Note: the PDK is modified. The flow below ran on ASAP7 with modified .lib files, in which the cells' delays, pin capacitances and power were randomly rescaled. The results are therefore not those of the original ASAP7. The other PDK files (.lef, .gds, wire RC) are unchanged.

## src/rtl/adder_seq_pkg.sv

```systemverilog
// adder_seq_pkg: shared constants and FSM state type for the slice-serial adder.
package adder_seq_pkg;
  localparam int CHUNK_W = 4;
  typedef enum logic [1:0] {IDLE, BUSY, DONE} adder_seq_state_t;
endpackage

```

## src/rtl/brent_kung_adder_4b.sv

```systemverilog
// brent_kung_adder_4b: 4-bit Brent-Kung parallel-prefix adder with carry in/out.
module brent_kung_adder_4b (
  input  logic [3:0] a_i,
  input  logic [3:0] b_i,
  input  logic       cin_i,
  output logic [3:0] sum_o,
  output logic       carry_o
);
  logic [3:0] g, p, c;
  logic g10, p10, g32, p32;
  assign g = a_i & b_i;
  assign p = a_i ^ b_i;
  assign g10 = g[1] | (p[1] & g[0]);
  assign p10 = p[1] & p[0];
  assign g32 = g[3] | (p[3] & g[2]);
  assign p32 = p[3] & p[2];
  assign c[0] = cin_i;
  assign c[1] = g[0] | (p[0] & cin_i);
  assign c[2] = g10 | (p10 & cin_i);
  assign c[3] = g[2] | (p[2] & c[2]);
  assign carry_o = g32 | (p32 & g10) | (p32 & p10 & cin_i);
  assign sum_o = p ^ c;
endmodule

```

## src/rtl/adder_seq_ctrl.sv

```systemverilog
// adder_seq_ctrl: WIDTH-bit add/subtract streamed LSB-first through one shared 4-bit adder.
module adder_seq_ctrl
  import adder_seq_pkg::*;
#(
  parameter int WIDTH = 32
) (
  input  logic             clk_i,
  input  logic             rst_ni,
  input  logic             valid_i,
  output logic             ready_o,
  input  logic [WIDTH-1:0] op1_i,
  input  logic [WIDTH-1:0] op2_i,
  input  logic             carry_i,
  input  logic             sub_i,
  output logic             valid_o,
  input  logic             ready_i,
  output logic [WIDTH-1:0] sum_o,
  output logic             carry_o,
  output logic             ovf_o
);
  localparam int NCHUNK = WIDTH / CHUNK_W;
  localparam int IW = $clog2(NCHUNK);
  if (WIDTH % CHUNK_W != 0 || WIDTH < 8) begin : g_bad_width
    $error("adder_seq_ctrl: WIDTH must be a multiple of 4 and >= 8");
  end
  adder_seq_state_t state_q, state_d;
  logic [IW-1:0] idx_q, idx_d;
  logic [WIDTH-1:0] op1_q, op2_q, sum_q;
  logic sub_q, c_q, ovf_q, last;
  logic [CHUNK_W-1:0] a, b, s;
  logic co;
  assign last = idx_q == IW'(NCHUNK - 1);
  assign a = op1_q[idx_q*CHUNK_W +: CHUNK_W];
  assign b = sub_q ? ~op2_q[idx_q*CHUNK_W +: CHUNK_W] : op2_q[idx_q*CHUNK_W +: CHUNK_W];
  brent_kung_adder_4b u_adder (
    .a_i    (a),
    .b_i    (b),
    .cin_i  (c_q),
    .sum_o  (s),
    .carry_o(co)
  );
  always_comb begin
    state_d = (state_q == IDLE && valid_i) ? BUSY :
              (state_q == BUSY && last)    ? DONE :
              (state_q == DONE && ready_i) ? IDLE : state_q;
    idx_d = (state_q == BUSY) ? idx_q + 1'b1 : '0;
  end
  // Subtraction is A + ~B + ~borrow, so the carry register holds the inverted borrow.
  always_ff @(posedge clk_i or negedge rst_ni) begin
    if (!rst_ni) begin
      state_q <= IDLE;
      idx_q   <= '0;
      op1_q   <= '0;
      op2_q   <= '0;
      sum_q   <= '0;
      sub_q   <= 1'b0;
      c_q     <= 1'b0;
      ovf_q   <= 1'b0;
    end else begin
      state_q <= state_d;
      idx_q   <= idx_d;
      if (state_q == IDLE && valid_i) begin
        op1_q <= op1_i;
        op2_q <= op2_i;
        sub_q <= sub_i;
        c_q   <= sub_i ^ carry_i;
      end
      if (state_q == BUSY) begin
        sum_q[idx_q*CHUNK_W +: CHUNK_W] <= s;
        c_q <= co;
        if (last) ovf_q <= (a[3] == b[3]) && (s[3] != a[3]);
      end
    end
  end
  assign ready_o = state_q == IDLE;
  assign valid_o = state_q == DONE;
  assign sum_o   = sum_q;
  assign carry_o = sub_q ^ c_q;
  assign ovf_o   = ovf_q;
endmodule

```

## config.mk

```make
export PLATFORM = asap7
export DESIGN_NAME = adder_seq_ctrl
export DESIGN_NICKNAME = d
export VERILOG_FILES = /design/src/rtl/adder_seq_pkg.sv /design/src/rtl/brent_kung_adder_4b.sv /design/src/rtl/adder_seq_ctrl.sv
export SDC_FILE = /design/constraint.sdc
export NUM_CORES = 1
export LEC_CHECK = 0
export BC_NLDM_LIB_FILES = /design/modified/asap7sc7p5t_AO_RVT_FF_nldm_211120.lib /design/modified/asap7sc7p5t_INVBUF_RVT_FF_nldm_220122.lib /design/modified/asap7sc7p5t_OA_RVT_FF_nldm_211120.lib /design/modified/asap7sc7p5t_SIMPLE_RVT_FF_nldm_211120.lib /design/modified/asap7sc7p5t_SEQ_RVT_FF_nldm_220123.lib
export BUFFER_PORTS_ARGS = -buffer_cell BUFx3_ASAP7_75t_R
export CAP_MARGIN = 30
export CORE_ASPECT_RATIO = 1.4
export CORE_MARGIN = 1
export CORE_UTILIZATION = 55
export CORNER = BC
export CTS_CLUSTER_DIAMETER = 10
export CTS_CLUSTER_SIZE = 28
export DETAILED_ROUTE_END_ITERATION = 6
export HOLD_SLACK_MARGIN = 12.0
export PLACE_DENSITY = 0.79
export SETUP_SLACK_MARGIN = 40.0
export SYNTH_ARGS = -nofsm -noshare
export SYNTH_HDL_FRONTEND = slang
export SYNTH_SLANG_ARGS = --single-unit
```

## constraint.sdc

```tcl
# times in ps, capacitances in fF
create_clock -name clk_i -period 576 [get_ports clk_i]
set_clock_uncertainty 10 [all_clocks]
set_input_delay 28.8 -clock clk_i [delete_from_list [all_inputs] [get_ports clk_i]]
set_output_delay 28.8 -clock clk_i [all_outputs]
set_load 3 [all_outputs]
```

## asap7_excerpts/config.mk

```make
# Excerpt of asap7/config.mk
# A value set with ?= is a default, which the design's own settings replace.
export DONT_USE_CELLS          = *x1p*_ASAP7* *xp*_ASAP7*
export DONT_USE_CELLS          += SDF* ICG*
export IO_PLACER_H             ?= M4
export IO_PLACER_V             ?= M5
export MIN_ROUTING_LAYER       ?= M2
export MIN_CLK_ROUTING_LAYER   ?= M4
export MAX_ROUTING_LAYER       ?= M7
```

## asap7_excerpts/tech.lef

```lef
# Excerpt of asap7/lef/asap7_tech_1x_201209.lef
LAYER M2
  TYPE ROUTING ;
  DIRECTION HORIZONTAL ;
  WIDTH 0.018 ;
  PITCH 0.045 0.036 ;
END M2
LAYER M3
  TYPE ROUTING ;
  DIRECTION VERTICAL ;
  PITCH 0.036 ;
  WIDTH 0.018 ;
END M3
LAYER M4
  TYPE ROUTING ;
  DIRECTION HORIZONTAL ;
  PITCH 0.048 ;
  WIDTH 0.024 ;
END M4
LAYER M5
  TYPE ROUTING ;
  DIRECTION VERTICAL ;
  PITCH 0.048 ;
  WIDTH 0.024 ;
END M5
LAYER M6
  TYPE ROUTING ;
  DIRECTION HORIZONTAL ;
  PITCH 0.064 ;
  WIDTH 0.032 ;
END M6
LAYER M7
  TYPE ROUTING ;
  DIRECTION VERTICAL ;
  PITCH 0.064 ;
  WIDTH 0.032 ;
  TYPE ROUTING ;
  DIRECTION VERTICAL ;
END M7
# Excerpt of asap7/lef/asap7sc7p5t_28_R_1x_220121a.lef
SITE asap7sc7p5t
  CLASS CORE ;
  SIZE 0.054 BY 0.270 ;
END asap7sc7p5t
```

## asap7_excerpts/setRC.tcl

```tcl
# Excerpt of asap7/setRC.tcl
# kohm/um and fF/um, for estimates until the routed wires are extracted.
set_layer_rc -layer M2 -resistance 4.62311E-02 -capacitance 1.84542E-01
set_layer_rc -layer M3 -resistance 3.63251E-02 -capacitance 1.53955E-01
set_layer_rc -layer M4 -resistance 2.03083E-02 -capacitance 1.89434E-01
set_layer_rc -layer M5 -resistance 1.93005E-02 -capacitance 1.71593E-01
set_layer_rc -layer M6 -resistance 1.18619E-02 -capacitance 1.76146E-01
set_layer_rc -layer M7 -resistance 1.25311E-02 -capacitance 1.47030E-01
set_wire_rc -signal -resistance 3.23151E-02 -capacitance 1.73323E-01
set_wire_rc -clock -resistance 5.13971E-02 -capacitance 1.44549E-01
```

## asap7_excerpts/modified/cells.lib

```liberty
/* modified .lib (not the original values) */
/* An excerpt, not the whole library; the values are the modified ones that the flow read. It holds,
   for a selection of cell families, the type with the most instances after synthesis of run 1. Some
   cells of the worst setup path after layout of run 1 are included. Delay tables are given for some
   arcs of that path, cut to the rows and columns near its slews and loads. Where several tables fit
   an arc's edges, the slowest sets its delay; tables that set no delay on this path are left out.
   The other tables are samples, cut to their first index points. All files have the units and
   conditions of the first. Other cells, attributes and tables are omitted. */
/* /design/modified/asap7sc7p5t_AO_RVT_FF_nldm_211120.lib (modified) */
library (asap7sc7p5t_AO_RVT_FF_nldm_211120) {
  delay_model : table_lookup;
  capacitive_load_unit (1,ff);
  leakage_power_unit : "1pW";
  time_unit : "1ps";
  voltage_unit : "1V";
  nom_voltage : 0.77;
  lu_table_template (delay_template_7x7_x1) {
    variable_1 : input_net_transition;
    variable_2 : total_output_net_capacitance;
  }
  power_lut_template (power_template_7x7_x1) {
    variable_1 : input_transition_time;
    variable_2 : total_output_net_capacitance;
  }
  cell (AO21x1_ASAP7_75t_R) {
    area : 0.08748;
    leakage_power () {
      value : 132.044;
    }
    pin (Y) {
      direction : output;
      function : "(A1 * A2) + (B)";
      timing () {
        related_pin : "B";
        timing_sense : positive_unate;
        timing_type : combinational;
        when : "(!A1 * A2)";
        cell_rise (delay_template_7x7_x1) {
          index_1 ("5, 10, 20");
          index_2 ("0.72, 1.44");
          values ( \
            "11.1704, 13.4759", \
            "12.7783, 15.0535", \
            "15.0696, 17.3918" \
          );
        }
      }
      internal_power () {
        related_pin : "B";
        when : "(!A1 * !A2)";
        rise_power (power_template_7x7_x1) {
          index_1 ("5, 10, 20");
          index_2 ("0.72, 1.44, 2.88");
          values ( \
            "0.129546, 0.13564, 0.140925", \
            "0.123325, 0.12834, 0.133811", \
            "0.119683, 0.124229, 0.130006" \
          );
        }
      }
    }
    pin (A1) {
      direction : input;
      capacitance : 0.75021;
      rise_capacitance : 0.75021;
      fall_capacitance : 0.740032;
    }
    pin (A2) {
      direction : input;
      capacitance : 0.767349;
      rise_capacitance : 0.767349;
      fall_capacitance : 0.767141;
    }
    pin (B) {
      direction : input;
      capacitance : 0.7677;
      rise_capacitance : 0.75845;
      fall_capacitance : 0.7677;
    }
  }
}
/* /design/modified/asap7sc7p5t_INVBUF_RVT_FF_nldm_220122.lib (modified) */
library (asap7sc7p5t_INVBUF_RVT_FF_nldm_211120) {
  lu_table_template (delay_template_7x7_x1) {
    variable_1 : input_net_transition;
    variable_2 : total_output_net_capacitance;
  }
  cell (BUFx2_ASAP7_75t_R) {
    area : 0.0729;
    leakage_power () {
      value : 104.374;
    }
    pin (Y) {
      direction : output;
      function : "A";
    }
    pin (A) {
      direction : input;
      capacitance : 0.623205;
      rise_capacitance : 0.623205;
      fall_capacitance : 0.622842;
    }
  }
  cell (BUFx3_ASAP7_75t_R) {
    area : 0.08748;
    pin (Y) {
      direction : output;
      function : "A";
      timing () {
        related_pin : "A";
        timing_sense : positive_unate;
        timing_type : combinational;
        cell_fall (delay_template_7x7_x1) {
          index_1 ("80, 160, 320");
          index_2 ("2.88, 5.76, 11.52");
          values ( \
            "43.8038, 48.2086, 55.5913", \
            "57.1024, 61.9556, 69.7436", \
            "76.3709, 81.8345, 90.2514" \
          );
        }
      }
    }
    pin (A) {
      direction : input;
      capacitance : 0.748994;
      rise_capacitance : 0.748835;
      fall_capacitance : 0.748994;
    }
  }
  cell (INVx1_ASAP7_75t_R) {
    area : 0.04374;
    leakage_power () {
      value : 56.426;
    }
    pin (Y) {
      direction : output;
      function : "!A";
      timing () {
        related_pin : "A";
        timing_sense : negative_unate;
        timing_type : combinational;
        cell_rise (delay_template_7x7_x1) {
          index_1 ("40, 80");
          index_2 ("1.44, 2.88, 5.76");
          values ( \
            "15.8478, 22.0839, 31.5269", \
            "21.4139, 29.7268, 42.4394" \
          );
        }
      }
    }
    pin (A) {
      direction : input;
      capacitance : 0.622182;
      rise_capacitance : 0.622147;
      fall_capacitance : 0.622182;
    }
  }
}
/* /design/modified/asap7sc7p5t_OA_RVT_FF_nldm_211120.lib (modified) */
library (asap7sc7p5t_OA_RVT_FF_nldm_211120) {
  lu_table_template (delay_template_7x7_x1) {
    variable_1 : input_net_transition;
    variable_2 : total_output_net_capacitance;
  }
  cell (OA31x2_ASAP7_75t_R) {
    area : 0.2187;
    leakage_power () {
      value : 164.503;
    }
    pin (Y) {
      direction : output;
      function : "(A1 * B1) + (A2 * B1) + (A3 * B1)";
      timing () {
        related_pin : "A2";
        timing_sense : positive_unate;
        timing_type : combinational;
        cell_rise (delay_template_7x7_x1) {
          index_1 ("40, 80");
          index_2 ("1.44, 2.88");
          values ( \
            "35.2514, 38.6434", \
            "43.6501, 47.1444" \
          );
        }
      }
    }
    pin (A1) {
      direction : input;
      capacitance : 1.22107;
      rise_capacitance : 1.19841;
      fall_capacitance : 1.22107;
    }
    pin (A2) {
      direction : input;
      capacitance : 1.22646;
      rise_capacitance : 1.20657;
      fall_capacitance : 1.22646;
    }
    pin (A3) {
      direction : input;
      capacitance : 1.44836;
      rise_capacitance : 1.44836;
      fall_capacitance : 1.44637;
    }
    pin (B1) {
      direction : input;
      capacitance : 0.695205;
      rise_capacitance : 0.695205;
      fall_capacitance : 0.6858;
    }
  }
}
/* /design/modified/asap7sc7p5t_SIMPLE_RVT_FF_nldm_211120.lib (modified) */
library (asap7sc7p5t_SIMPLE_RVT_FF_nldm_250407) {
  lu_table_template (delay_template_7x7) {
    variable_1 : input_net_transition;
    variable_2 : total_output_net_capacitance;
  }
  power_lut_template (power_template_7x7) {
    variable_1 : input_transition_time;
    variable_2 : total_output_net_capacitance;
  }
  cell (AND2x2_ASAP7_75t_R) {
    area : 0.08748;
    cell_leakage_power : 136.17;
    leakage_power () {
      value : 136.17;
    }
    pin (Y) {
      direction : output;
      function : "(A * B)";
    }
    pin (A) {
      direction : input;
      capacitance : 0.531595;
      rise_capacitance : 0.531595;
      fall_capacitance : 0.520982;
    }
    pin (B) {
      direction : input;
      capacitance : 0.54239;
      rise_capacitance : 0.541571;
      fall_capacitance : 0.54239;
    }
  }
  cell (AND3x1_ASAP7_75t_R) {
    area : 0.08748;
    pin (Y) {
      direction : output;
      function : "(A * B * C)";
      timing () {
        related_pin : "A";
        timing_sense : positive_unate;
        timing_type : combinational;
        cell_rise (delay_template_7x7) {
          index_1 ("20, 40");
          index_2 ("1.44, 2.88, 5.76");
          values ( \
            "27.3911, 32.8286, 42.5909", \
            "31.587, 37.1647, 47.1247" \
          );
        }
      }
    }
    pin (A) {
      direction : input;
      capacitance : 0.614123;
      rise_capacitance : 0.613277;
      fall_capacitance : 0.614123;
    }
    pin (B) {
      direction : input;
      capacitance : 0.5757;
      rise_capacitance : 0.5757;
      fall_capacitance : 0.565199;
    }
    pin (C) {
      direction : input;
      capacitance : 0.606692;
      rise_capacitance : 0.606692;
      fall_capacitance : 0.595469;
    }
  }
  cell (FAx1_ASAP7_75t_R) {
    area : 0.20412;
    cell_leakage_power : 203.602;
    leakage_power () {
      value : 203.602;
    }
    pin (CON) {
      direction : output;
      function : "(!A * !B) + (!A * !CI) + (!B * !CI)";
      timing () {
        related_pin : "B";
        timing_sense : negative_unate;
        timing_type : combinational;
        when : "(A * !CI)";
        cell_fall (delay_template_7x7) {
          index_1 ("20, 40");
          index_2 ("1.44, 2.88");
          values ( \
            "26.1963, 34.1922", \
            "32.9663, 42.1426" \
          );
        }
      }
    }
    pin (SN) {
      direction : output;
      function : "(A * B * !CI) + (A * !B * CI) + (!A * B * CI) + (!A * !B * !CI)";
    }
    pin (A) {
      direction : input;
      capacitance : 1.90025;
      rise_capacitance : 1.90025;
      fall_capacitance : 1.8985;
    }
    pin (B) {
      direction : input;
      capacitance : 2.08504;
      rise_capacitance : 2.082;
      fall_capacitance : 2.08504;
    }
    pin (CI) {
      direction : input;
      capacitance : 1.5357;
      rise_capacitance : 1.53361;
      fall_capacitance : 1.5357;
    }
  }
  cell (NAND2x1_ASAP7_75t_R) {
    area : 0.08748;
    cell_leakage_power : 121.948;
    leakage_power () {
      value : 121.948;
    }
    pin (Y) {
      direction : output;
      function : "(!A) + (!B)";
      timing () {
        related_pin : "A";
        timing_sense : negative_unate;
        timing_type : combinational;
        cell_rise (delay_template_7x7) {
          index_1 ("20, 40");
          index_2 ("2.88, 5.76");
          values ( \
            "34.1505, 48.1425", \
            "45.2811, 60.9518" \
          );
        }
      }
    }
    pin (A) {
      direction : input;
      capacitance : 1.15451;
      rise_capacitance : 1.15451;
      fall_capacitance : 1.11848;
    }
    pin (B) {
      direction : input;
      capacitance : 1.15619;
      rise_capacitance : 1.15447;
      fall_capacitance : 1.15619;
    }
  }
  cell (NOR2x1_ASAP7_75t_R) {
    area : 0.08748;
    cell_leakage_power : 75.2316;
    leakage_power () {
      value : 75.2316;
    }
    pin (Y) {
      direction : output;
      function : "(!A * !B)";
      timing () {
        related_pin : "A";
        timing_sense : negative_unate;
        timing_type : combinational;
        cell_rise (delay_template_7x7) {
          index_1 ("5, 10, 20");
          index_2 ("0.72, 1.44, 2.88");
          values ( \
            "11.189, 14.3042, 20.3972", \
            "13.1988, 16.4134, 22.5369", \
            "15.7881, 19.6208, 26.4249" \
          );
        }
      }
      internal_power () {
        related_pin : "B";
        rise_power (power_template_7x7) {
          index_1 ("5, 10, 20");
          index_2 ("0.72, 1.44");
          values ( \
            "0.594433, 0.60817", \
            "0.579159, 0.590551", \
            "0.57646, 0.58224" \
          );
        }
      }
    }
    pin (A) {
      direction : input;
      capacitance : 1.18749;
      rise_capacitance : 1.1475;
      fall_capacitance : 1.18749;
    }
    pin (B) {
      direction : input;
      capacitance : 1.20357;
      rise_capacitance : 1.20357;
      fall_capacitance : 1.20143;
    }
  }
  cell (OR3x1_ASAP7_75t_R) {
    area : 0.08748;
    cell_leakage_power : 73.5348;
    leakage_power () {
      value : 73.5348;
    }
    pin (Y) {
      direction : output;
      function : "(A) + (B) + (C)";
      timing () {
        related_pin : "A";
        timing_sense : positive_unate;
        timing_type : combinational;
        cell_rise (delay_template_7x7) {
          index_1 ("5, 10, 20");
          index_2 ("0.72, 1.44, 2.88");
          values ( \
            "12.2822, 14.8413, 19.6379", \
            "14.0124, 16.5747, 21.3806", \
            "16.3757, 18.975, 23.8466" \
          );
        }
      }
    }
    pin (A) {
      direction : input;
      capacitance : 0.640621;
      rise_capacitance : 0.640621;
      fall_capacitance : 0.639418;
    }
    pin (B) {
      direction : input;
      capacitance : 0.600923;
      rise_capacitance : 0.589431;
      fall_capacitance : 0.600923;
    }
    pin (C) {
      direction : input;
      capacitance : 0.633343;
      rise_capacitance : 0.6205;
      fall_capacitance : 0.633343;
    }
  }
  cell (TIEHIx1_ASAP7_75t_R) {
    area : 0.04374;
    cell_leakage_power : 1.33186;
    leakage_power () {
      value : 1.33186;
    }
    pin (H) {
      direction : output;
      function : "1";
    }
  }
  cell (XOR2x2_ASAP7_75t_R) {
    area : 0.16038;
    cell_leakage_power : 227.117;
    leakage_power () {
      value : 227.117;
    }
    pin (Y) {
      direction : output;
      function : "(A * !B) + (!A * B)";
      timing () {
        related_pin : "B";
        timing_sense : non_unate;
        timing_type : combinational;
        cell_rise (delay_template_7x7) {
          index_1 ("5, 10, 20");
          index_2 ("1.44, 2.88");
          values ( \
            "38.9603, 43.2542", \
            "41.643, 45.9492", \
            "46.4978, 50.8001" \
          );
        }
      }
    }
    pin (A) {
      direction : input;
      capacitance : 0.896243;
      rise_capacitance : 0.826847;
      fall_capacitance : 0.896243;
    }
    pin (B) {
      direction : input;
      capacitance : 0.973566;
      rise_capacitance : 0.973566;
      fall_capacitance : 0.96768;
    }
  }
}
/* /design/modified/asap7sc7p5t_SEQ_RVT_FF_nldm_220123.lib (modified) */
library (asap7sc7p5t_SEQ_RVT_FF_nldm_220123) {
  lu_table_template (delay_template_7x7) {
    variable_1 : input_net_transition;
    variable_2 : total_output_net_capacitance;
  }
  power_lut_template (passive_power_template_7x1) {
    variable_1 : input_transition_time;
  }
  cell (DFFASRHQNx1_ASAP7_75t_R) {
    area : 0.37908;
    leakage_power () {
      value : 245.966;
    }
    pin (QN) {
      direction : output;
      function : "IQN";
      timing () {
        related_pin : "CLK";
        timing_sense : non_unate;
        timing_type : rising_edge;
        cell_fall (delay_template_7x7) {
          index_1 ("20, 40");
          index_2 ("2.88, 5.76, 11.52");
          values ( \
            "65.4068, 77.7344, 97.616", \
            "70.703, 83.0405, 102.934" \
          );
        }
      }
    }
    pin (CLK) {
      direction : input;
      capacitance : 0.56353;
      rise_capacitance : 0.56353;
      fall_capacitance : 0.563313;
      internal_power () {
        when : "(!D * !RESETN * !SETN * !QN)";
        rise_power (passive_power_template_7x1) {
          index_1 ("5, 10, 20");
          values ( \
            "0.498405, 0.491193, 0.484208" \
          );
        }
      }
    }
    pin (D) {
      direction : input;
      capacitance : 0.69824;
      rise_capacitance : 0.69824;
      fall_capacitance : 0.694972;
    }
    pin (RESETN) {
      direction : input;
      capacitance : 0.899258;
      rise_capacitance : 0.899258;
      fall_capacitance : 0.896339;
    }
    pin (SETN) {
      direction : input;
      capacitance : 1.3042;
      rise_capacitance : 1.30156;
      fall_capacitance : 1.3042;
    }
    ff (IQN,IQNN) {
      clear : "!SETN";
      clocked_on : "CLK";
      next_state : "!D";
      preset : "!RESETN";
    }
  }
}
```

# results with the modified .lib
# The excerpt's cells in the synthesized netlist of run 1

Instances and area:

| cell             | number | total area (um^2) |
|---|---|---|
| AO21x1           | 106    | 9.273 |
| DFFASRHQNx1      | 104    | 39.424 |
| NOR2x1           | 67     | 5.861 |
| INVx1            | 48     | 2.100 |
| AND2x2           | 32     | 2.799 |
| NAND2x1          | 31     | 2.712 |
| BUFx2            | 24     | 1.750 |
| OA31x2           | 18     | 3.937 |
| AND3x1           | 13     | 1.137 |
| OR3x1            | 9      | 0.787 |
| BUFx3            | 5      | 0.437 |
| XOR2x2           | 3      | 0.481 |
| FAx1             | 2      | 0.408 |
| TIEHIx1          | 1      | 0.044 |
| other types (23) | 65     | 8.296 |
| all cells        | 528    | 79.446 |

# Cell delays on the worst setup path of the routed design of run 1

Loads are pin plus wire capacitance. Wire resistance can move a delay away from a plain table lookup.

Path kind: register to register
Clock arrival at the launching flip-flop: 77.6 ps

Arcs:

| cell        | arc       | edges        | input wire delay (ps) | input transition (ps) | fanout | load (fF) | cell delay (ps) |
|---|---|---|---|---|---|---|---|
| DFFASRHQNx1 | CLK -> QN | rise -> fall | 0.0                   | 34.5                  | 9      | 9.89      | 95.0 |
| BUFx3       | A -> Y    | fall -> fall | 0.7                   | 81.6                  | 9      | 7.71      | 50.6 |
| NAND2x1     | A -> Y    | fall -> rise | 0.8                   | 27.4                  | 5      | 4.63      | 47.0 |
| OA22x2      | A2 -> Y   | rise -> rise | 0.3                   | 80.2                  | 1      | 0.82      | 35.3 |
| OA211x2     | B -> Y    | rise -> rise | 0.1                   | 10.5                  | 1      | 0.96      | 24.8 |
| AO21x1      | B -> Y    | rise -> rise | 0.1                   | 12.1                  | 1      | 1.17      | 14.6 |
| XOR2x2      | B -> Y    | rise -> rise | 0.1                   | 11.1                  | 1      | 2.12      | 44.2 |
| FAx1        | B -> CON  | rise -> fall | 0.0                   | 20.5                  | 3      | 2.68      | 33.2 |
| INVx1       | A -> Y    | fall -> rise | 0.2                   | 47.5                  | 4      | 3.93      | 27.1 |
| AND3x1      | A -> Y    | rise -> rise | 0.2                   | 35.7                  | 2      | 2.19      | 33.5 |
| OA211x2     | A1 -> Y   | rise -> rise | 0.2                   | 22.7                  | 8      | 11.20     | 47.9 |
| OA31x2      | A2 -> Y   | rise -> rise | 1.3                   | 50.1                  | 1      | 0.92      | 36.1 |

Arrival: 571.0 ps
Data required time: 626.5 ps
Slack: 55.4 ps

# results with the modified .lib
==> impl_metrics.json, run 1 <==
{
  "clkSlewWorstSetupHoldPaths_ps": 34,
  "io_pins": 106,
  "grt_pass1_vias": 6200,
  "fmax_ghz": 1.92,
  "die_w_um": 12.2,
  "root_buffer": "BUFx4",
  "slowest_delay_ps": 95,
  "grt_max_degree": 76,
  "drtIter0Drc": 143,
  "power.total_w": 0.00248,
  "clockBufferDepth": 2,
  "critPathKind": "flop to flop",
  "crit_buf_inv": 2,
  "yosysWarnings": 1,
  "wl_m2_um": 646,
  "insertion_delay_ps": 80,
  "fin_ws_ps": 55.4,
  "die_height_um": 16.2,
  "syn_inst": 528,
  "gr-total-overflow": 0,
  "place_ws_ps": 56.7,
  "cp_cell_sequence": "BUFx3, NAND2x1, OA22x2, OA211x2, AO21x1, XOR2x2, FAx1, INVx1, AND3x1, OA211x2, OA31x2",
  "seq_area_frac_synth_pct": 49.6,
  "drive_above_1_share_pct": 49.0,
  "synth_seq_cells": 104,
  "cp-end-kind": "flop",
  "ys_async_sr_fraction_pct": 100,
  "crit_required_ps": 626,
  "syn_area_per_cell_um2": 0.150,
  "hold_violations": 0,
  "top_layer_used": "M5",
  "viasPerCell": 6.52,
  "p_per_area_nw_per_um2": 21500,
  "clkSinkCount": 104,
  "utilization_pct": 81.5,
  "syn_area_um2": 79.4,
  "outcome": "finished, final reports clean",
  "grt_pass1_wl_um": 2950,
  "period_share_pct": 90.4,
  "route.m3.wl_um": 1300,
  "cts_tree": "done",
  "min_path_type": "primary input to async pin",
  "worst-r2r-setup-slack_ps": 55,
  "p_leak_nw": 75.3,
  "dp_hpwl_um": 1230,
  "wl_per_cell_um": 2.01,
  "tightestPinTransition_ps": 208,
  "rsz0062_at_grt": "false",
  "start_util_pct": 56.0,
  "diodes": 0,
  "die_area_um2": 197,
  "synth_flop_cell": "DFFASRHQNx1",
  "fin_crit_ps": 521,
  "port_buffers": 105,
  "finalWirelength_um": 2220,
  "cts_buffers": 9,
  "max_cap_viol_count": 0,
  "rows": 52,
  "core_area_um2": 142,
  "routabilityCongestion": 0.573,
  "vdd_drop_max_v": 0.00971,
  "timing.rr.start": "idx_q[0]$_DFF_PN0_",
  "layout.nets": 1064,
  "slew_violations": 0,
  "reg2reg_to": "sum_o[27]$_DFFE_PN0P_",
  "critical_path_arrival_ps": 571,
  "drc": 0,
  "crit_top_cell": "OA211x2",
  "grt.total_usage_pct": 11.5,
  "ff2ff_path_depth": 11,
  "htreeDepth": 3,
  "final_antenna_net_count": 0,
  "synthDistinctLibCells": 37,
  "start_kind": "flop",
  "fin_setup_tns_ps": 0,
  "slew_headroom_pct": 35.1,
  "m4WireLength_um": 199,
  "crit_path_max_fanout": 9,
  "slowest_stage": "DFFASRHQNx1",
  "area_growth_pct": 45.5,
  "via_count": 7184,
  "crit_family": "compound AO/OA/AOI/OAI gates",
  "setup_viol": 0,
  "cts_resized": 0,
  "drt-pass1-iter-count": 4
}
-- area by class of cell --
class	instances	area, um2
Clock buffer	11	1.15
Inverter	49	2.17
Multi-Input combinational cell	339	34.8
Tap cell	104	3.03
Clock inverter	5	0.437
Fill cell	546	26.2
Sequential cell	104	39.4
Timing Repair Buffer	385	30.0
Tie cell	104	4.55
-- power by group --
part	internal, W	total [W]	switching [W]
Clock	0.0000763	0.000177	0.000100
Combinational	0.000790	0.00148	0.000685
Sequential	0.000705	0.000828	0.000123
Total	0.00157	0.00248	0.000908
-- layout by cell type (no fill, tap or decap), types with 3 or more instances in the layout --
master	instances
AO221x1	4
DFFASRHQNx1	104
AND2x2	32
OR3x1	9
BUFx3	113
BUFx2	268
AO22x1	4
BUFx4	9
NOR2x1	67
AO21x1	106
OA211x2	6
AND3x1	12
NAND2x1	31
AND4x1	4
OA31x2	18
BUFx6f	3
TIEHIx1	104
OA21x2	15
OAI21x1	5
INVx1	49
XOR2x2	3
-- sequential cells by signal, summed over array words and instances (netlist names) --
signal and flops:
state_q 2, op2_q 32, idx_q 3, ovf_o 1, op1_q 32, sum_o 32, c_q 1, sub_q 1
-- worst max path at each step --
stage	start	to	slack (ps)	depth (start not counted)
6_report	idx_q[0]$_DFF_PN0_	sum_o[27]$_DFFE_PN0P_	55	11
5_1_grt	idx_q[0]$_DFF_PN0_	sum_o[11]$_DFFE_PN0P_	45	11
4_1_cts	idx_q[1]$_DFF_PN0_	sum_o[19]$_DFFE_PN0P_	47	13
3_5_place_dp	idx_q[1]$_DFF_PN0_	sum_o[19]$_DFFE_PN0P_	57	13
3_3_place_gp	idx_q[1]$_DFF_PN0_	sum_o[11]$_DFFE_PN0P_	66	13
2_1_floorplan	idx_q[1]$_DFF_PN0_	sum_o[11]$_DFFE_PN0P_	87	14
-- what timing repair did --
action,CTS,global route
hold buffers,168,101
setup buffers,0,2
endpoints found under the setup margin,0,9
endpoints found under the hold margin,117,117
-- cells in the mapped netlist, types with 5 or more instances --
library cell / number / area, um2
OR3x1: 9 / 0.787
BUFx2: 24 / 1.75
OA211x2: 6 / 0.700
DFFASRHQNx1: 104 / 39.4
AND2x2: 32 / 2.80
OAI21x1: 5 / 0.583
BUFx3: 5 / 0.437
INVx1: 48 / 2.10
NAND2x1: 31 / 2.71
OA21x2: 15 / 1.53
AO21x1: 106 / 9.27
AND3x1: 13 / 1.14
OA31x2: 18 / 3.94
NOR2x1: 67 / 5.86
-- logic make-up (layout without fill, tap and decap cells) --
kind of cell               Yosys count  in the layout  synth area share (%)
other                                1            104                0.0551
DFF                                104            104                  49.6
adders and majority gates            2              2                 0.514
xor gates and xnor gates             3              3                 0.606
and+or+nand+nor                    162            162                  18.2
buffers and inverters               84            450                  6.66
AOI/OAI and AO/OA                  172            172                  24.4
-- worst reg2reg max path, stage by stage (launching register included) --
cell         delay (ps)
DFFASRHQNx1          95
BUFx3                51
NAND2x1              48
OA22x2               36
OA211x2              25
AO21x1               15
XOR2x2               44
FAx1                 33
INVx1                27
AND3x1               34
OA211x2              48
OA31x2               37
-- layer usage --
| layer | up-vias | global-route usage, % |
|---|---|---|
| M7 | - | 0 |
| M6 | 0 | 0 |
| M5 | 0 | 3.24 |
| M4 | 81 | 2.74 |
| M3 | 607 | 27.0 |
| M2 | 3914 | 22.6 |
| M1 | 2582 | - |
-- metrics by stage --
stage / instance area [um2] / std cells / hold slack [ps]
after global routing: 116 / 1101 / 18.9
after detailed placement: 94.1 / 814 / 37.0
after global placement: 94.1 / 814 / 36.8
after floorplan: 84.0 / 631 / -2.84
after CTS: 108 / 998 / -49.0
final: 116 / 1101 / 11.5
Note: power is estimated with default switching activity, not from simulation.
==> inputs of run 2 (changes only) <==
--- a/config.mk
+++ b/config.mk
@@ -16,7 +16,8 @@
 export CTS_CLUSTER_SIZE = 28
 export DETAILED_ROUTE_END_ITERATION = 6
 export HOLD_SLACK_MARGIN = 12.0
-export PLACE_DENSITY = 0.79
+export PLACE_DENSITY_LB_ADDON = 0.1
+export REMOVE_ABC_BUFFERS = 1
 export SETUP_SLACK_MARGIN = 40.0
 export SYNTH_ARGS = -nofsm -noshare
 export SYNTH_HDL_FRONTEND = slang
# results with the modified .lib
==> run 2 against run 1 <==
Against the previous run:
- global-route usage is 0.54 points lower
- routed wire length is 11% lower
- highest routed layer unchanged
- sequential power is 1% lower
- die area stayed put
- first-iteration DRC count is 36% higher
- hold slack better by 8.8 ps
- worst setup slack worse by 6.8 ps
- combinational power hardly changed
- sequential cell count stayed put
- power is 2.8% higher
- non-clock buffer count is 2 lower
==> impl_metrics.json, run 2 (same netlist as run 1, synthesis figures left out) <==
{
  "outcome": "finished, final reports clean",
  "clkSinkCount": 104,
  "io_pins": 106,
  "die_height_um": 16.2,
  "p_leak_nw": 76.2,
  "place_area_um2": 93.8,
  "crit_path_max_fanout": 35,
  "root_buffer": "BUFx4",
  "period_share_pct": 91.6,
  "slew_headroom_pct": 1.86,
  "fin_crit_ps": 527,
  "port_buffers": 105,
  "viasPerCell": 6.19,
  "clkSlewWorstSetupHoldPaths_ps": 35,
  "grt.total_usage_pct": 11.0,
  "min_path_type": "primary input to flop",
  "crit_top_cell": "AO21x1",
  "drive_above_1_share_pct": 49.0,
  "power_frac_clock_pct": 10.4,
  "setup_viol": 0,
  "n_fill_cell": 590,
  "critPathLaunch": "idx_q[1]$_DFF_PN0_",
  "internal-power_w": 0.00166,
  "final_cell_mix": "BUFx2 (270), BUFx3 (108), AO21x1 (106)",
  "holdWs_ps": 20.3,
  "layout.nets": 1062,
  "cts_resized": 0,
  "cp_cell_sequence": "BUFx6f, INVx3, AO21x1, AO221x1, OR3x1, NAND2x1, FAx1, AND4x1, AO21x1",
  "vdd_drop_max_v": 0.00898,
  "via_count": 6793,
  "slowest_stage": "FAx1",
  "cts_buffers": 9,
  "critical_path_arrival_ps": 576,
  "p_sw_w": 0.000894,
  "multi_input_area_um2": 34.8,
  "p_per_area_nw_per_um2": 21900,
  "finalWirelength_um": 1970,
  "rsz0062_at_grt": "false",
  "grt_pass1_wl_um": 2850,
  "rows": 52,
  "worstHoldStart": "valid_i",
  "cts_tree": "done",
  "cp-end-kind": "flop",
  "die_area_um2": 197,
  "start_kind": "flop",
  "slowest_delay_ps": 150,
  "p_comb_share_pct": 57.6,
  "final_common_cell": "BUFx2",
  "hold_violations": 0,
  "switching_share_pct": 35.1,
  "clockBufferDepth": 2,
  "p_seq_share_pct": 32.0,
  "area_growth_pct": 46.4,
  "dp_hpwl_um": 1140,
  "die_w_um": 12.2,
  "gr-total-overflow": 0,
  "fin_area_um2": 116,
  "diodes": 0,
  "timing.rr.start": "idx_q[1]$_DFF_PN0_",
  "htreeDepth": 3,
  "fmax_ghz": 1.90,
  "start_util_pct": 56.0,
  "grt_max_degree": 93,
  "register_area_um2": 39.4,
  "power.total_w": 0.00255,
  "slew_violations": 0,
  "routabilityCongestion": 0.555,
  "crit_required_ps": 625,
  "final_antenna_net_count": 0,
  "grt_pass1_vias": 6082,
  "fin_setup_tns_ps": 0,
  "max_cap_viol_count": 0,
  "tightestPinTransition_ps": 314,
  "drtIter0Drc": 195,
  "insertion_delay_ps": 77,
  "critPathKind": "flop to flop",
  "wl_per_cell_um": 1.80,
  "drt-pass1-iter-count": 4,
  "core_area_um2": 142,
  "drc": 0
}
run 2: changes by cell type in the layout (fill, tap and decap cells not counted), sizes merged:
cell,before,now
BUF,396,395
INV,54,52
run 2: critical path, delay by kind of cell (launching register included):
family	cells	cell delay, ps
buffers and inverters	2	75
adder cells (fa/ha/maj)	1	150
flip-flops	1	61
AO/OA/AOI/OAI	3	72
AND/OR/NAND/NOR	3	116
run 2: final timing paths:
kind / end / slack (ps) / cells after the start
setup reg to reg: sum_o[16]$_DFFE_PN0P_ / 49 / 9
max in group asynchronous: idx_q[2]$_DFF_PN0_ / 459 / 6
hold reg to reg: sum_o[16]$_DFFE_PN0P_ / 51 / 2
hold / removal: state_q[0]$_DFFE_PN0P_ / 20 / 3
setup / recovery: sum_o[16]$_DFFE_PN0P_ / 49 / 9
min in group asynchronous: sum_o[6]$_DFFE_PN0P_ / 27 / 6
run 2: routing by layer:
metal,wire length (um),vias to the layer above,track usage (%)
M7,0,-,0
M6,0,0,0
M5,61,0,2.83
M4,165,61,2.54
M3,1120,439,24.7
M2,626,3716,23.1
M1,-,2577,-
run 2: area by class of cell:
type	instances	area share (%)
Multi-Input combinational cell	339	29.9
Tap cell	104	2.61
Tie cell	104	3.91
Inverter	49	1.87
Clock inverter	3	0.188
Timing Repair Buffer	383	25.7
Clock buffer	12	1.92
Sequential cell	104	33.9
run 2: timing repair:
item / CTS / global route
setup endpoints to repair: 0 / 11
setup buffers: 0 / 3
hold endpoints to repair: 105 / 105
hold buffers: 168 / 102
run 2: through the flow:
stage                     setup slack, ps  instances  utilization, %
final                                48.6       1098            82.0
after global routing                 43.8       1098            82.0
after CTS                            44.2        993            76.5
after detailed placement             52.7        810            66.1
after global placement               62.8        810            66.1
after floorplan                     -87.0        596               -
run 2: power by group through the flow:
stage / combinational, W / clock [W] / sequential (W)
after global routing: 0.00151 / 0.000272 / 0.000823
after detailed placement: 0.00123 / 0 / 0.000830
after floorplan: 0.00102 / 0 / 0.000830
after CTS: 0.00137 / 0.000266 / 0.000818
final: 0.00147 / 0.000265 / 0.000816
after global placement: 0.00121 / 0 / 0.000830
==> inputs of run 3 (changes only) <==
--- a/config.mk
+++ b/config.mk
@@ -16,7 +16,7 @@
 export CTS_CLUSTER_SIZE = 28
 export DETAILED_ROUTE_END_ITERATION = 6
 export HOLD_SLACK_MARGIN = 12.0
-export PLACE_DENSITY_LB_ADDON = 0.1
+export PLACE_DENSITY = 0.8
 export REMOVE_ABC_BUFFERS = 1
 export SETUP_SLACK_MARGIN = 40.0
 export SYNTH_ARGS = -nofsm -noshare
# results with the modified .lib
==> run 3 against run 2 <==
Against the previous run:
- maximum frequency down 0.65%
- critical endpoint is now sum_o[27]$_DFFE_PN0P_
- power shrank 1.9%
- count of clock-buffer cells in the layout unchanged
- largest power group unchanged
==> impl_metrics.json, run 3 (same netlist as run 1, synthesis figures left out) <==
{
  "slew_violations": 0,
  "cts_buffers": 9,
  "crit_top_cell": "OA211x2",
  "register_area_um2": 39.4,
  "critPathKind": "flop to flop",
  "io_pins": 106,
  "die_height_um": 16.2,
  "min_path_type": "primary input to async pin",
  "htreeDepth": 3,
  "fin_ws_ps": 45.2,
  "p_leak_nw": 75.2,
  "diodes": 0,
  "drtIter0Drc": 253,
  "fin_area_um2": 116,
  "clockBufferDepth": 2,
  "multi_input_area_um2": 34.8,
  "rows": 52,
  "wl_per_cell_um": 1.91,
  "n_fill_cell": 541,
  "critical_path_arrival_ps": 580,
  "period_share_pct": 92.2,
  "crit_path_max_fanout": 33,
  "place_ws_ps": 59.7,
  "drc": 0,
  "die_area_um2": 197,
  "core_area_um2": 142,
  "layout.nets": 1061,
  "insertion_delay_ps": 79,
  "viasPerCell": 6.37,
  "max_cap_viol_count": 0,
  "tightestPinTransition_ps": 269,
  "finalWirelength_um": 2100,
  "drive_above_1_share_pct": 48.8,
  "clkSinkCount": 104,
  "fin_setup_tns_ps": 0,
  "area_growth_pct": 45.4,
  "holdWs_ps": 3.76,
  "hold_violations": 0,
  "grt_max_degree": 105,
  "via_count": 6989,
  "route.m3.wl_um": 1210,
  "drt-pass1-iter-count": 4,
  "slowest_delay_ps": 76,
  "dp_hpwl_um": 1170,
  "m4WireLength_um": 201,
  "outcome": "finished, final reports clean",
  "final_cell_mix": "BUFx2 (267), BUFx3 (111), AO21x1 (106)",
  "cp_cell_sequence": "BUFx6f, INVx3, NAND2x1, OA211x2, AO21x1, XOR2x2, FAx1, INVx1, AND3x1, OA211x2, OA31x2",
  "grt_pass1_vias": 6151,
  "clkSlewWorstSetupHoldPaths_ps": 33,
  "fmax_ghz": 1.88,
  "final_common_cell": "BUFx2",
  "gr-total-overflow": 0,
  "setup_viol": 0,
  "slowest_stage": "DFFASRHQNx1",
  "final_antenna_net_count": 0,
  "crit_required_ps": 626,
  "start_kind": "flop",
  "power.total_w": 0.00250,
  "cts_tree": "done",
  "slew_headroom_pct": 16.1,
  "port_buffers": 105,
  "routabilityCongestion": 0.575,
  "fin_crit_ps": 531,
  "root_buffer": "BUFx4",
  "p_per_area_nw_per_um2": 21600,
  "start_util_pct": 56.0,
  "cp-end-kind": "flop",
  "place_area_um2": 93.9,
  "die_w_um": 12.2,
  "rsz0062_at_grt": "false",
  "grt_pass1_wl_um": 2970,
  "vdd_drop_max_v": 0.0101,
  "grt.total_usage_pct": 11.5,
  "wl_m2_um": 600
}
run 3: cell types whose count changed in the layout (fill, tap and decap cells not counted):
cell	previous run	this run
INVx1	48	49
BUFx6f	5	4
BUFx2	270	267
BUFx3	108	111
BUFx24	3	1
BUFx4f	0	2
INVx3	4	3
run 3: final cells by class:
type,instances,share of cell area (%)
Sequential cell,104,34.1
Multi-Input combinational cell,339,30.1
Timing Repair Buffer,382,25.8
Tie cell,104,3.94
Tap cell,104,2.63
Inverter,49,1.88
Clock buffer,12,1.38
Clock inverter,3,0.164
run 3: final timing paths:
check,cells past startpoint,slack [ps],startpoint,endpoint
worst max register to register,11,45,idx_q[1]$_DFF_PN0_,sum_o[27]$_DFFE_PN0P_
worst min-delay path,4,4,rst_ni,op1_q[13]$_DFFE_PN0P_
max in group asynchronous,5,466,rst_ni,op1_q[1]$_DFFE_PN0P_
worst min register to register,2,50,sum_o[8]$_DFFE_PN0P_,sum_o[8]$_DFFE_PN0P_
worst max-delay path,11,45,idx_q[1]$_DFF_PN0_,sum_o[27]$_DFFE_PN0P_
min in group clk_i,6,16,ready_i,state_q[1]$_DFFE_PN0P_
run 3: what timing repair did:
action / CTS / global route
endpoints found under the hold margin: 171 / 171
setup buffers: 0 / 4
setup endpoints to repair: 0 / 9
gates resized for setup: 0 / 0
hold buffers: 168 / 99
run 3: power breakdown:
| part | total (W) | leakage, nW | internal, W | switching [W] |
|---|---|---|---|---|
| logic | 0.00147 | 57.7 | 0.000789 | 0.000681 |
| registers | 0.000825 | 15.6 | 0.000706 | 0.000119 |
| clock network | 0.000205 | 1.78 | 0.000108 | 0.0000975 |
| total | 0.00250 | 75.2 | 0.00160 | 0.000897 |
run 3: routing by layer:
metal | GRT usage (%) | part of all wire (%) | up-vias
M7 | 0 | 0 | -
M1 | - | - | 2575
M4 | 2.48 | 9.6 | 96
M2 | 22.9 | 29 | 3738
M6 | 0 | 0 | 0
M3 | 27.1 | 58 | 578
M5 | 3.20 | 4.1 | 2
run 3: per-stage QoR:
| stage | instances | utilization [%] |
|---|---|---|
| after floorplan | 596 | - |
| after global placement | 811 | 66.2 |
| after detailed placement | 811 | 66.2 |
| after CTS | 994 | 76.1 |
| after global routing | 1097 | 81.5 |
| final | 1097 | 81.5 |
run 3: critical path, delay by kind of cell (launching register included):
kind / cells / cell delay, ps
XOR/XNOR: 1 / 44
AO/OA/AOI/OAI: 4 / 147
AND/OR/NAND/NOR: 2 / 73
buffers and inverters: 3 / 108
flip-flops: 1 / 76
adder cells (fa/ha/maj): 1 / 33
